===== src/rtl/sm83_regfile_pkg.sv =====
// Shared constants for the SM83 register file: register indices, flag bit
// positions and write-port mode encodings.
package sm83_regfile_pkg;

  localparam int REG_B   = 0;
  localparam int REG_C   = 1;
  localparam int REG_D   = 2;
  localparam int REG_E   = 3;
  localparam int REG_H   = 4;
  localparam int REG_L   = 5;
  localparam int REG_SPH = 6;
  localparam int REG_SPL = 7;
  localparam int REG_PCH = 8;
  localparam int REG_PCL = 9;
  localparam int REG_A   = 10;

  localparam int FLAG_Z = 7;
  localparam int FLAG_N = 6;
  localparam int FLAG_H = 5;
  localparam int FLAG_C = 4;

  typedef enum logic [1:0] {
    WR_NONE = 2'b00,
    WR_BYTE = 2'b01,
    WR_RSVD = 2'b10,
    WR_PAIR = 2'b11
  } wr_mode_e;

endpackage


===== src/rtl/sm83_regfile_if.sv =====
// Bus bundle between the register file (slave) and its user (master):
// write port, IDU request, flag write and the packed read ports.
interface sm83_regfile_if #(
  parameter int NUM_PAIRS = 6,
  parameter int NUM_RD    = 2
);
  localparam int IDX_W = $clog2(2 * NUM_PAIRS);

  logic [1:0]              wr_en;
  logic [IDX_W-1:0]        wr_reg;
  logic [15:0]             wr_data;
  logic                    idu_en;
  logic [IDX_W-2:0]        idu_pair;
  logic                    idu_dec;
  logic                    flag_we;
  logic [3:0]              flag_mask;
  logic [7:0]              flag_data;
  logic [NUM_RD*IDX_W-1:0] rd_reg;
  logic [NUM_RD*8-1:0]     rd_data;
  logic [NUM_RD*8-1:0]     rd_data_lo;
  logic [NUM_RD*16-1:0]    rd_pair;
  logic [7:0]              rd_flag;

  modport master (
    output wr_en, wr_reg, wr_data, idu_en, idu_pair, idu_dec,
           flag_we, flag_mask, flag_data, rd_reg,
    input  rd_data, rd_data_lo, rd_pair, rd_flag
  );

  modport slave (
    input  wr_en, wr_reg, wr_data, idu_en, idu_pair, idu_dec,
           flag_we, flag_mask, flag_data, rd_reg,
    output rd_data, rd_data_lo, rd_pair, rd_flag
  );

endinterface


===== src/rtl/sm83_idu.sv =====
// 16-bit combinational increment/decrement unit; wraps modulo 2^16.
module sm83_idu (
  input  logic [15:0] i_value,
  input  logic        i_dec,
  output logic [15:0] o_result
);

  assign o_result = i_dec ? (i_value - 16'd1) : (i_value + 16'd1);

endmodule


===== src/rtl/sm83_regfile_p.sv =====
// SM83 byte/pair register file with IDU and flags. Define
// SM83_REGFILE_BYPASS_EN to forward same-cycle updates to the read ports.
module sm83_regfile_p
  import sm83_regfile_pkg::*;
#(
  parameter int NUM_PAIRS = 6,
  parameter int NUM_RD    = 2
) (
  input  logic           clk,
  input  logic           rst_n,
  sm83_regfile_if.slave  rf
);

  localparam int IDX_W    = $clog2(2 * NUM_PAIRS);
  localparam int PAIR_W   = IDX_W - 1;
  localparam int NUM_REGS = 2 * NUM_PAIRS;

  logic [7:0]  r_regs    [NUM_REGS];
  logic [7:0]  w_next    [NUM_REGS];
  logic [7:0]  w_src     [NUM_REGS];
  logic [3:0]  r_flags;
  logic [3:0]  w_nextFlags;
  logic [3:0]  w_srcFlags;
  logic [15:0] w_iduIn;
  logic [15:0] w_iduOut;

  always_comb begin
    w_iduIn = '0;
    for (int p = 0; p < NUM_PAIRS; p++) begin
      if (rf.idu_pair == PAIR_W'(p)) w_iduIn = {r_regs[2*p], r_regs[2*p+1]};
    end
  end

  sm83_idu u_idu (
    .i_value  (w_iduIn),
    .i_dec    (rf.idu_dec),
    .o_result (w_iduOut)
  );

  // IDU result first, then the write port overrides whichever bytes it touches.
  always_comb begin
    for (int i = 0; i < NUM_REGS; i++) begin
      w_next[i] = r_regs[i];
      if (rf.idu_en && rf.idu_pair == PAIR_W'(i / 2))
        w_next[i] = (i % 2 == 1) ? w_iduOut[7:0] : w_iduOut[15:8];
      if (rf.wr_en == WR_BYTE && rf.wr_reg == IDX_W'(i))
        w_next[i] = rf.wr_data[7:0];
      if (rf.wr_en == WR_PAIR && rf.wr_reg[IDX_W-1:1] == PAIR_W'(i / 2))
        w_next[i] = (i % 2 == 1) ? rf.wr_data[7:0] : rf.wr_data[15:8];
    end
    for (int k = 0; k < 4; k++) begin
      w_nextFlags[k] = (rf.flag_we && rf.flag_mask[k]) ? rf.flag_data[FLAG_C+k]
                                                         : r_flags[k];
    end
  end

  always_ff @(posedge clk or negedge rst_n) begin
    if (!rst_n) begin
      for (int i = 0; i < NUM_REGS; i++) r_regs[i] <= '0;
      r_flags <= '0;
    end else begin
      for (int i = 0; i < NUM_REGS; i++) r_regs[i] <= w_next[i];
      r_flags <= w_nextFlags;
    end
  end

  always_comb begin
    for (int i = 0; i < NUM_REGS; i++) begin
`ifdef SM83_REGFILE_BYPASS_EN
      w_src[i] = rst_n ? w_next[i] : 8'h00;
`else
      w_src[i] = r_regs[i];
`endif
    end
`ifdef SM83_REGFILE_BYPASS_EN
    w_srcFlags = rst_n ? w_nextFlags : 4'h0;
`else
    w_srcFlags = r_flags;
`endif
  end

  // Indices with no matching register fall through to zero.
  for (genvar k = 0; k < NUM_RD; k++) begin : g_rd
    logic [IDX_W-1:0] w_idx;
    logic [IDX_W-1:0] w_idxLo;
    logic [7:0]       w_hi;
    logic [7:0]       w_lo;

    assign w_idx   = rf.rd_reg[k*IDX_W +: IDX_W];
    assign w_idxLo = w_idx | IDX_W'(1);

    always_comb begin
      w_hi = 8'h00;
      w_lo = 8'h00;
      for (int i = 0; i < NUM_REGS; i++) begin
        if (w_idx == IDX_W'(i))   w_hi = w_src[i];
        if (w_idxLo == IDX_W'(i)) w_lo = w_src[i];
      end
    end

    assign rf.rd_data[k*8 +: 8]    = w_hi;
    assign rf.rd_data_lo[k*8 +: 8] = w_lo;
    assign rf.rd_pair[k*16 +: 16]  = {w_hi, w_lo};
  end

  assign rf.rd_flag = {w_srcFlags, 4'b0000};

endmodule

===== src/flat_wrapper.sv =====
// flat-port wrapper written by rule: the top's interface ports become plain ports
module sm83_regfile_p_flat import sm83_regfile_pkg::*;
#(
  parameter int NUM_PAIRS = 6,
  parameter int NUM_RD    = 2
)
  (clk, rst_n, rf_wr_en, rf_wr_reg, rf_wr_data, rf_idu_en, rf_idu_pair, rf_idu_dec, rf_flag_we, rf_flag_mask, rf_flag_data, rf_rd_reg, rf_rd_data, rf_rd_data_lo, rf_rd_pair, rf_rd_flag);
  sm83_regfile_if #(.NUM_PAIRS(NUM_PAIRS), .NUM_RD(NUM_RD)) rf_i ();
  input  logic clk;
  input  logic rst_n;
  input wire logic [$bits(rf_i.wr_en)-1:0] rf_wr_en;
  input wire logic [$bits(rf_i.wr_reg)-1:0] rf_wr_reg;
  input wire logic [$bits(rf_i.wr_data)-1:0] rf_wr_data;
  input wire logic [$bits(rf_i.idu_en)-1:0] rf_idu_en;
  input wire logic [$bits(rf_i.idu_pair)-1:0] rf_idu_pair;
  input wire logic [$bits(rf_i.idu_dec)-1:0] rf_idu_dec;
  input wire logic [$bits(rf_i.flag_we)-1:0] rf_flag_we;
  input wire logic [$bits(rf_i.flag_mask)-1:0] rf_flag_mask;
  input wire logic [$bits(rf_i.flag_data)-1:0] rf_flag_data;
  input wire logic [$bits(rf_i.rd_reg)-1:0] rf_rd_reg;
  output wire logic [$bits(rf_i.rd_data)-1:0] rf_rd_data;
  output wire logic [$bits(rf_i.rd_data_lo)-1:0] rf_rd_data_lo;
  output wire logic [$bits(rf_i.rd_pair)-1:0] rf_rd_pair;
  output wire logic [$bits(rf_i.rd_flag)-1:0] rf_rd_flag;
  assign rf_i.wr_en = rf_wr_en;
  assign rf_i.wr_reg = rf_wr_reg;
  assign rf_i.wr_data = rf_wr_data;
  assign rf_i.idu_en = rf_idu_en;
  assign rf_i.idu_pair = rf_idu_pair;
  assign rf_i.idu_dec = rf_idu_dec;
  assign rf_i.flag_we = rf_flag_we;
  assign rf_i.flag_mask = rf_flag_mask;
  assign rf_i.flag_data = rf_flag_data;
  assign rf_i.rd_reg = rf_rd_reg;
  assign rf_rd_data = rf_i.rd_data;
  assign rf_rd_data_lo = rf_i.rd_data_lo;
  assign rf_rd_pair = rf_i.rd_pair;
  assign rf_rd_flag = rf_i.rd_flag;
  sm83_regfile_p #(.NUM_PAIRS(NUM_PAIRS), .NUM_RD(NUM_RD)) u_core (.clk(clk), .rst_n(rst_n), .rf(rf_i));
endmodule

===== config.mk =====
export PLATFORM = asap7
export DESIGN_NAME = sm83_regfile_p_flat
export DESIGN_NICKNAME = d
export VERILOG_FILES = /design/src/rtl/sm83_regfile_pkg.sv /design/src/rtl/sm83_regfile_if.sv /design/src/rtl/sm83_idu.sv /design/src/rtl/sm83_regfile_p.sv /design/src/flat_wrapper.sv
export SDC_FILE = /design/constraint.sdc
export NUM_CORES = 1
export LEC_CHECK = 0
export BUFFER_PORTS_ARGS = -buffer_cell BUFx2_ASAP7_75t_R
export CAP_MARGIN = 20
export CORE_MARGIN = 1
export CORE_UTILIZATION = 55
export CORNER = TC
export CTS_CLUSTER_SIZE = 40
export DETAILED_ROUTE_END_ITERATION = 7
export GPL_TIMING_DRIVEN = 0
export PLACE_DENSITY = 0.79
export RECOVER_POWER = 100
export SETUP_SLACK_MARGIN = 50.0
export SLEW_MARGIN = 20
export SYNTH_ARGS = -nofsm -noshare
export SYNTH_HDL_FRONTEND = slang
export SYNTH_HIERARCHICAL = 1
export SYNTH_MINIMUM_KEEP_SIZE = 0
export SYNTH_SLANG_ARGS = --single-unit

===== constraint.sdc =====
# times in ps, capacitances in fF
create_clock -name clk -period 1990 [get_ports clk]
set_clock_uncertainty 10 [all_clocks]
set_input_delay 398 -clock clk [delete_from_list [all_inputs] [get_ports clk]]
set_output_delay 398 -clock clk [all_outputs]
set_load 3 [all_outputs]

[Word-level counts from Yosys, hierarchy flattened]
Cells that the tools add are included.
Widths: inputs -> output; s select.
Storage, ports and cells
  flip-flop bits (word level): 100
  logic and storage cells: 203
  input port bits: 50
  output and inout port bits: 72
Operators by class
  equal/unequal tests: 55
  add/subtract/negate cells: 2
  multiplexer cells: 81
  reductions and logical operators: 49
Operators by type and width (number)
  $mux 8: 74
  $mux 16: 7
  $eq 4x3->1 const B: 12
  $eq 4x4->1 const B: 12
  $reduce_bool 3->1: 12
  $logic_and 1x1->1: 28
  $eq 3x2->1 const B: 8
  $eq 3x3->1 const B: 8
  $eq 4x2->1 const B: 6
  $logic_not 4->1: 5
  $add 16x1->16 const B: 1
  $sub 16x1->16 const B: 1
  $eq 3x1->1 const B: 4
  $eq 4x1->1 const B: 3
  $logic_not 3->1: 4
  $eq 2x1->1 const B: 1
  $eq 2x2->1 const B: 1

[Longest topological paths before layout]
Gate-level depths: netlist (run 1).
  depth in word-level cells: 13
  depth in mapped cells: 16
  depth with buffers taken out: 13

[Cells and area by module]
The synthesis (run 1) kept the hierarchy.
By module, submodules not included
  sm83_regfile_p: area each 138.160 um^2, times used 1, cells an instance 1101, sequential area each 37.908 um^2
  sm83_idu: area each 11.154 um^2, times used 1, cells an instance 104, sequential area each 0.000 um^2

[Worst setup path after synthesis (run 1)]
No wires, ideal clock.
  path kind: input to output
  start point: input port rf_rd_reg[5]
  end point: output port rf_rd_pair[26]
  cell stages on the path: 8
  arrival: 630.5 ps
  slack: 951.5 ps
  path buffers: 3
  data required time: 1582.0 ps
  cell sequence: BUFx2 -> BUFx2 -> OR3x1 -> AO21x1 -> OA211x2 -> AO32x1 -> OAI21x1 -> BUFx2
On the way
  cells in the longest elaborated chain, start to end: 13
  elaborated cells on any way between the ends: 24
  classes of those cells: eq/ne: 11; mux: 12; reduce/logical: 1
Ends and longest elaborated chain
  start, declared: RTL line flat_wrapper.sv:20  | input wire logic [$bits(rf_i.rd_reg)-1:0] rf_rd_reg;
  $logic_not 4->1: RTL line sm83_regfile_p.sv:96  | if (w_idx == IDX_W'(i)) w_hi = w_src[i];
  $mux 8 (11 in series): RTL line sm83_regfile_p.sv:96
  $mux 8 (*): RTL line sm83_regfile_p.sv:96
  end, declared: RTL line flat_wrapper.sv:23  | output wire logic [$bits(rf_i.rd_pair)-1:0] rf_rd_pair;
Mark *: on every way between the ends. The rest lies on a longest branch, timed or not.

[Final worst setup path (run 1)]
  start point: input port rf_rd_reg[3]
  end point: output port rf_rd_pair[11]
The elaborated chain is that of the path after synthesis.

==> results.py, run 1 <==
metrics = {
    "cts": {
        "clk_pin_slew_ps": 36,
        "cts_tree": "done",
        "htreeDepth": 3,
        "ctsResizeCount": 0,
        "clock_latency_ps": 71,
        "cts_sinks": 100,
        "cts_made_buffers": 9,
        "hold_buffers": 0,
        "cts_buffer_depth": 2,
        "postCtsSetupBuffers": 0,
        "cts-root-buf": "BUFx4",
    },
    "power": {
        "power_density_nw_per_um2": 2029,
        "p_leak_nw": 120.5,
        "ir_drop_mv": 0.8997,
    },
    "setup_path": {
        "r2r_end": "u_core/r_regs[92]$_DFFE_PN0P_",
        "crit_arrival_ps": 672,
        "cp_slowest_cell": "BUFx2",
        "path_cells": "BUFx2, BUFx2, OR3x1, BUFx2, OAI22x1, OA21x2, OR4x1, BUFx2, BUFx2",
        "worstSetupStartpointType": "input pin",
        "crit_path_max_fanout": 10,
        "cpPeakStageDelay_ps": 48,
        "required_ps": 1582,
        "worstSetupPathType": "in2out",
        "r2r_cells": 11,
        "reg2reg_from": "u_core/r_regs[32]$_DFFE_PN0P_",
        "crit_top_cell": "BUFx2",
        "r2r_slack_ps": 1445,
        "endpoint_kind": "output port",
    },
    "finish": {
        "design_area_sq_um": 165.9,
        "final_cell_mix": "BUFx2 (222), DFFASRHQNx1 (100), TIEHIx1 (100)",
        "finish.utilization_pct": 62.39,
        "syn2layout_area_growth_pct": 11.12,
        "final_nets": 1463,
        "drive_above_1_share_pct": 38.67,
        "layout_commonest_cell": "BUFx2",
        "num_antenna_cells": 0,
    },
    "global_route": {
        "grt.total_usage_pct": 16.55,
        "grt_max_degree": 43,
        "grt_pass1_wl_microns": 6983,
        "grt_overflow": 0,
        "grt_pass1_vias": 11620,
    },
    "worst_hold_path": {
        "hp-class": "reg2reg",
        "hold_depth": 2,
        "worstHoldStart": "u_core/r_flags[2]$_DFFE_PN0P_",
        "hold_path_end": "u_core/r_flags[2]$_DFFE_PN0P_",
    },
    "placement": {
        "place.gp.congestion": 0.7227,
        "place_ws_ps": 914.1,
        "io_buffers": 92,
        "post-dp-hpwl_microns": 3836,
        "place_area_sq_um": 164.8,
    },
    "synth": {
        "synth_compound_area_share_pct": 36.40,
        "synth.distinct_cells": 47,
        "ys_async_sr_fraction_pct": 100.0,
        "synth-simple-area-share_pct": 24.66,
        "synth_comb_area_leader": "compound AO/OA/AOI/OAI gates",
        "ys_seq_area_share_pct": 25.39,
        "ys_seq_elements": 100,
        "netlist_instances": 1205,
        "synth-adder-area-share_pct": 0.1367,
        "post_synth.cell_area_avg_sq_um": 0.1239,
        "synth_top_flop_cell": "DFFASRHQNx1",
        "synth_xor_area_share_pct": 2.412,
        "synth_area_sq_um": 149.3,
        "yosys_warnings": 34,
    },
    "floorplanning": {
        "design.core.area_sq_um": 265.9,
        "die-area_sq_um": 341.4,
        "rows": 60,
        "die_w_microns": 18.48,
        "num_io_pins": 122,
        "start_util_pct": 56.15,
        "die_y_microns": 18.48,
    },
    "routing": {
        "m3WireLength_microns": 2255,
        "wl_m2_microns": 1413,
        "wl_m4_microns": 1011,
        "via_per_inst": 9.142,
        "vias": 14050,
        "drc": 0,
        "first_pass_iters": 4,
        "drtIter0Drc": 721,
        "ant_nets": 0,
        "totalWireLength_microns": 4864,
        "post_drt_wl_per_cell_microns": 3.165,
    },
    "sta": {
        "fin_setup_tns_ps": 0,
        "maxSlewViolCount": 0,
        "rsz0062_at_grt": "false",
        "max_slew_margin_pct": 41.65,
        "finalSetupViolations": 0,
        "worst_pin_slew_ps": 186.7,
        "hold_slack_ps": 58.38,
        "fmax_mhz": 925.8,
        "finalCritPeriodShare_pct": 54.28,
        "layout_setup_ws_ps": 909.9,
        "timing.final.crit_period_ps": 1080,
        "hold_violations": 0,
    },
    "job": {
        "drv_cap": 0,
    },
    "run_status": {
        "outcome": "completed",
    },
}
==> synth_stat cells (2+ instances only) <==
master	count	area, sq um
XNOR2x1	5	0.8748
OR4x1	41	4.184
OA22x2	13	1.895
OA21x2	71	7.246
AO221x1	54	7.873
OAI21x1	42	4.899
AO211x2	2	0.4666
INVx1	86	3.762
BUFx12f	3	0.7873
NOR2x2	2	0.2916
AND2x2	68	5.949
OA33x2	5	0.7290
INVx2	3	0.1750
XOR2x2	2	0.3208
OR3x1	67	5.861
AO21x1	60	5.249
AO222x2	5	0.8748
NOR2x1	62	5.424
OR2x2	19	1.662
NAND2x1	80	6.998
AND5x1	11	1.283
OA222x2	6	1.050
BUFx3	18	1.575
OR5x1	6	0.6998
XNOR2x2	15	2.406
AND4x2	2	0.2333
AND4x1	8	0.8165
OAI22x1	95	13.85
BUFx2	125	9.113
OA211x2	69	8.048
AO22x1	3	0.3937
DFFASRHQNx1	100	37.91
AOI21x1	8	0.9331
BUFx4f	2	0.2333
BUFx6f	4	0.5832
AND3x1	27	2.362
AO32x1	6	0.6998
==> where the power goes <==
| part | internal, mW | leakage, nW | switching, mW | total [mW] |
|---|---|---|---|---|
| logic | 0.0910 | 101 | 0.0873 | 0.178 |
| clock network | 0.0109 | 2.04 | 0.0234 | 0.0344 |
| registers | 0.0824 | 17.5 | 0.0414 | 0.124 |
| total | 0.184 | 121 | 0.152 | 0.337 |
==> cell families (layout without fill, tap and decap cells) <==
family / count (synthesis) / after routing
XOR/XNOR: 22 / 22
AND/OR/NAND/NOR: 398 / 398
other: 2 / 104
buffers and inverters: 242 / 352
adder cells (fa/ha/maj): 1 / 1
flip-flops: 100 / 100
AO/OA/AOI/OAI: 440 / 440
==> worst max-delay path, delay by kind of cell <==
family,cells,cell delay [ps]
buffers and inverters,5,141
and+or+nand+nor,2,75
AOI/OAI and AO/OA,2,54
==> state kept, by name, indices dropped and copies added, names as in the netlist <==
| signal | count |
|---|---|
| u_core/r_regs | 96 |
| u_core/r_flags | 4 |
==> area by class of cell <==
class / instances / area, sq um
Tap cell: 120 / 3.499
Multi-Input combinational cell: 861 / 94.97
Clock inverter: 6 / 0.9040
Timing Repair Buffer: 94 / 6.853
Inverter: 89 / 3.922
Buffer: 153 / 12.32
Tie cell: 104 / 4.549
Sequential cell: 100 / 37.91
Clock buffer: 10 / 0.9914
Fill cell: 1542 / 100.0
==> layer usage <==
metal	track usage [%]	part of all wire, %
M7	0.6121	0.35
M6	0.07242	0.10
M5	3.675	3.3
M4	6.513	21
M3	32.27	46
M2	38.37	29
==> how the worst max path moves through the flow <==
stage                       from             end  slack [ps]  depth (start not counted)
detailed placement  rf_rd_reg[2]  rf_rd_pair[10]         914                          9
finish              rf_rd_reg[3]  rf_rd_pair[11]         910                          9
global placement    rf_rd_reg[6]  rf_rd_pair[25]         915                          9
floorplan           rf_rd_reg[5]  rf_rd_pair[26]         952                          8
global route        rf_rd_reg[2]  rf_rd_pair[10]         905                          9
CTS                 rf_rd_reg[2]  rf_rd_pair[10]         913                          9
==> stage by stage <==
step,cells,power [mW]
floorplan,1307,0.2555
global placement,1519,0.2971
detailed placement,1521,0.2992
CTS,1537,0.3319
global route,1537,0.3428
finish,1537,0.3366
No activity file was read; power rests on OpenSTA's default activity.
==> inputs of run 2 (changes only) <==
- PLACE_DENSITY: 0.79 -> 0.82
- clock period: 1990 -> 970 ps (I/O delays scaled with it)
==> run 2 against run 1 <==
Register-to-register slack worse by 1000 ps. Clock-buffer cell count unchanged. Highest routed layer unchanged. Final cell count unchanged. Critical path type is now in2reg.
==> results.py, run 2 (synthesized netlist as in run 1, its figures left out) <==
metrics = {
    "run_status": {
        "outcome": "completed",
    },
    "cts": {
        "cts_made_buffers": 9,
        "postCtsSetupBuffers": 0,
        "cts_buffer_depth": 2,
        "hold_buffers": 0,
        "cts_tree": "done",
        "cts_sinks": 100,
        "htreeDepth": 3,
        "clock_latency_ps": 69,
        "clk_pin_slew_ps": 35,
        "ctsResizeCount": 0,
        "cts-root-buf": "BUFx4",
    },
    "setup_path": {
        "worstSetupPathType": "in2reg",
        "endpoint_kind": "register",
        "critPathCapture": "u_core/r_regs[92]$_DFFE_PN0P_",
        "crit_arrival_ps": 797,
        "r2r_cells": 11,
        "path_cells": "BUFx2, INVx1, OR3x1, BUFx2, BUFx2, OAI22x1, OR3x1, FAx1, INVx1, OR5x1, AO21x1, OA211x2, XNOR2x1, AND2x2, OR4x1, OA211x2",
        "critPathLaunch": "rf_idu_pair[1]",
        "r2r_end": "u_core/r_regs[92]$_DFFE_PN0P_",
        "cp_slowest_cell": "OR3x1",
        "worstSetupStartpointType": "input pin",
        "reg2reg_from": "u_core/r_regs[32]$_DFFE_PN0P_",
        "crit_path_max_fanout": 10,
        "required_ps": 1023,
        "r2r_slack_ps": 430,
        "cpPeakStageDelay_ps": 60,
        "crit_top_cell": "BUFx2",
    },
    "global_route": {
        "grt.total_usage_pct": 16.22,
        "grt_max_degree": 43,
        "grt_overflow": 0,
        "grt_pass1_wl_microns": 6877,
        "grt_pass1_vias": 11780,
    },
    "floorplanning": {
        "start_util_pct": 56.15,
        "die_w_microns": 18.48,
        "rows": 60,
        "design.core.area_sq_um": 265.9,
        "die-area_sq_um": 341.4,
        "die_y_microns": 18.48,
        "num_io_pins": 122,
    },
    "sta": {
        "finalSetupViolations": 0,
        "max_slew_margin_pct": 40.87,
        "hold_violations": 0,
        "finalCritPeriodShare_pct": 76.73,
        "timing.final.crit_period_ps": 744.2,
        "fin_setup_tns_ps": 0,
        "worst_pin_slew_ps": 189.2,
        "fmax_mhz": 1344,
        "rsz0062_at_grt": "false",
        "maxSlewViolCount": 0,
    },
    "finish": {
        "final_nets": 1463,
        "largest-register": "u_core/r_regs",
        "drive_above_1_share_pct": 38.74,
        "syn2layout_area_growth_pct": 11.14,
        "fill_cells": 1471,
        "layout_commonest_cell": "BUFx2",
        "instances_no_fill": 1537,
        "num_antenna_cells": 0,
        "reg_top3": "u_core/r_regs: 96 flops, u_core/r_flags: 4 flops",
        "multi_input_area_sq_um": 94.97,
        "final_cell_mix": "BUFx2 (221), DFFASRHQNx1 (100), TIEHIx1 (100)",
        "register_area_sq_um": 37.91,
        "largest_reg_flops": 96,
    },
    "placement": {
        "post-dp-hpwl_microns": 3793,
        "place.gp.congestion": 0.7179,
        "dp.cells": 1521,
        "io_buffers": 92,
    },
    "power": {
        "power_density_nw_per_um2": 4151,
        "pwr-share-clk_pct": 10.2,
        "p_switching_mw": 0.3104,
        "p_int_mw": 0.3783,
        "p_leak_nw": 120.6,
        "ir_drop_mv": 1.879,
        "power_frac_seq_pct": 36.9,
        "swShare_pct": 45.07,
        "comb_power_share_pct": 53.0,
    },
    "routing": {
        "vias": 13950,
        "post_drt_wl_per_cell_microns": 3.114,
        "ant_nets": 0,
        "drc": 0,
        "totalWireLength_microns": 4786,
        "drtIter0Drc": 641,
        "via_per_inst": 9.077,
        "first_pass_iters": 5,
    },
    "worst_hold_path": {
        "hp-class": "reg2reg",
    },
    "job": {
        "drv_cap": 0,
    },
}
-- run 2: routing by layer --
metal,global-route usage (%),wire length (microns)
M6,0.01811,10
M2,36.96,1376
M7,0.4301,13
M5,4.912,217
M4,6.171,954
M3,31.47,2213
-- run 2: worst max-delay path, delay by kind of cell --
family | cells | cell delay (ps)
AND/OR/NAND/NOR | 5 | 208
buffers and inverters | 5 | 175
AO/OA/AOI/OAI | 4 | 119
adder cells (fa/ha/maj) | 1 | 52
XOR/XNOR | 1 | 38
-- run 2: per-stage QoR --
| stage | util, % | instance area, sq um | power, mW | setup slack, ps | hold slack, ps |
|---|---|---|---|---|---|
| finish | 62.40 | 166.0 | 0.6888 | 225.8 | 58.87 |
| global route | 62.40 | 166.0 | 0.7022 | 219.9 | 60.61 |
| CTS | 62.67 | 166.7 | 0.6804 | 241.7 | 59.07 |
| detailed placement | 61.96 | 164.8 | 0.6135 | 171.0 | 60.50 |
| global placement | 61.66 | 164.0 | 0.6086 | 177.5 | 59.50 |
| floorplan | - | 153.8 | 0.5240 | 235.0 | 50.24 |
-- run 2: cell type report --
type	instances	share of cell area [%]
Clock buffer	10	0.5974
Tie cell	104	2.741
Clock inverter	6	0.5447
Sequential cell	100	22.84
Tap cell	120	2.109
Inverter	89	2.372
Multi-Input combinational cell	861	57.23
Buffer	153	7.433
Timing Repair Buffer	94	4.129
-- run 2: power by group through the flow --
stage          registers [mW]  clock network (mW)  logic [mW]
4_1_cts                 0.250              0.0697       0.361
2_1_floorplan           0.226                   0       0.298
3_5_place_dp            0.253                   0       0.360
3_3_place_gp            0.254                   0       0.355
5_1_grt                 0.254              0.0730       0.376
6_report                0.254              0.0701       0.365
-- run 2: worst min-delay path by stage --
stage / slack [ps] / start / cells after the start / to
2_1_floorplan: 50 / u_core/r_regs[44]$_DFFE_PN0P_ / 1 / u_core/r_regs[44]$_DFFE_PN0P_
3_3_place_gp: 59 / u_core/r_flags[3]$_DFFE_PN0P_ / 2 / u_core/r_flags[3]$_DFFE_PN0P_
3_5_place_dp: 60 / u_core/r_flags[3]$_DFFE_PN0P_ / 2 / u_core/r_flags[3]$_DFFE_PN0P_
4_1_cts: 59 / u_core/r_flags[2]$_DFFE_PN0P_ / 2 / u_core/r_flags[2]$_DFFE_PN0P_
5_1_grt: 61 / u_core/r_flags[2]$_DFFE_PN0P_ / 2 / u_core/r_flags[2]$_DFFE_PN0P_
6_report: 59 / u_core/r_flags[2]$_DFFE_PN0P_ / 2 / u_core/r_flags[2]$_DFFE_PN0P_
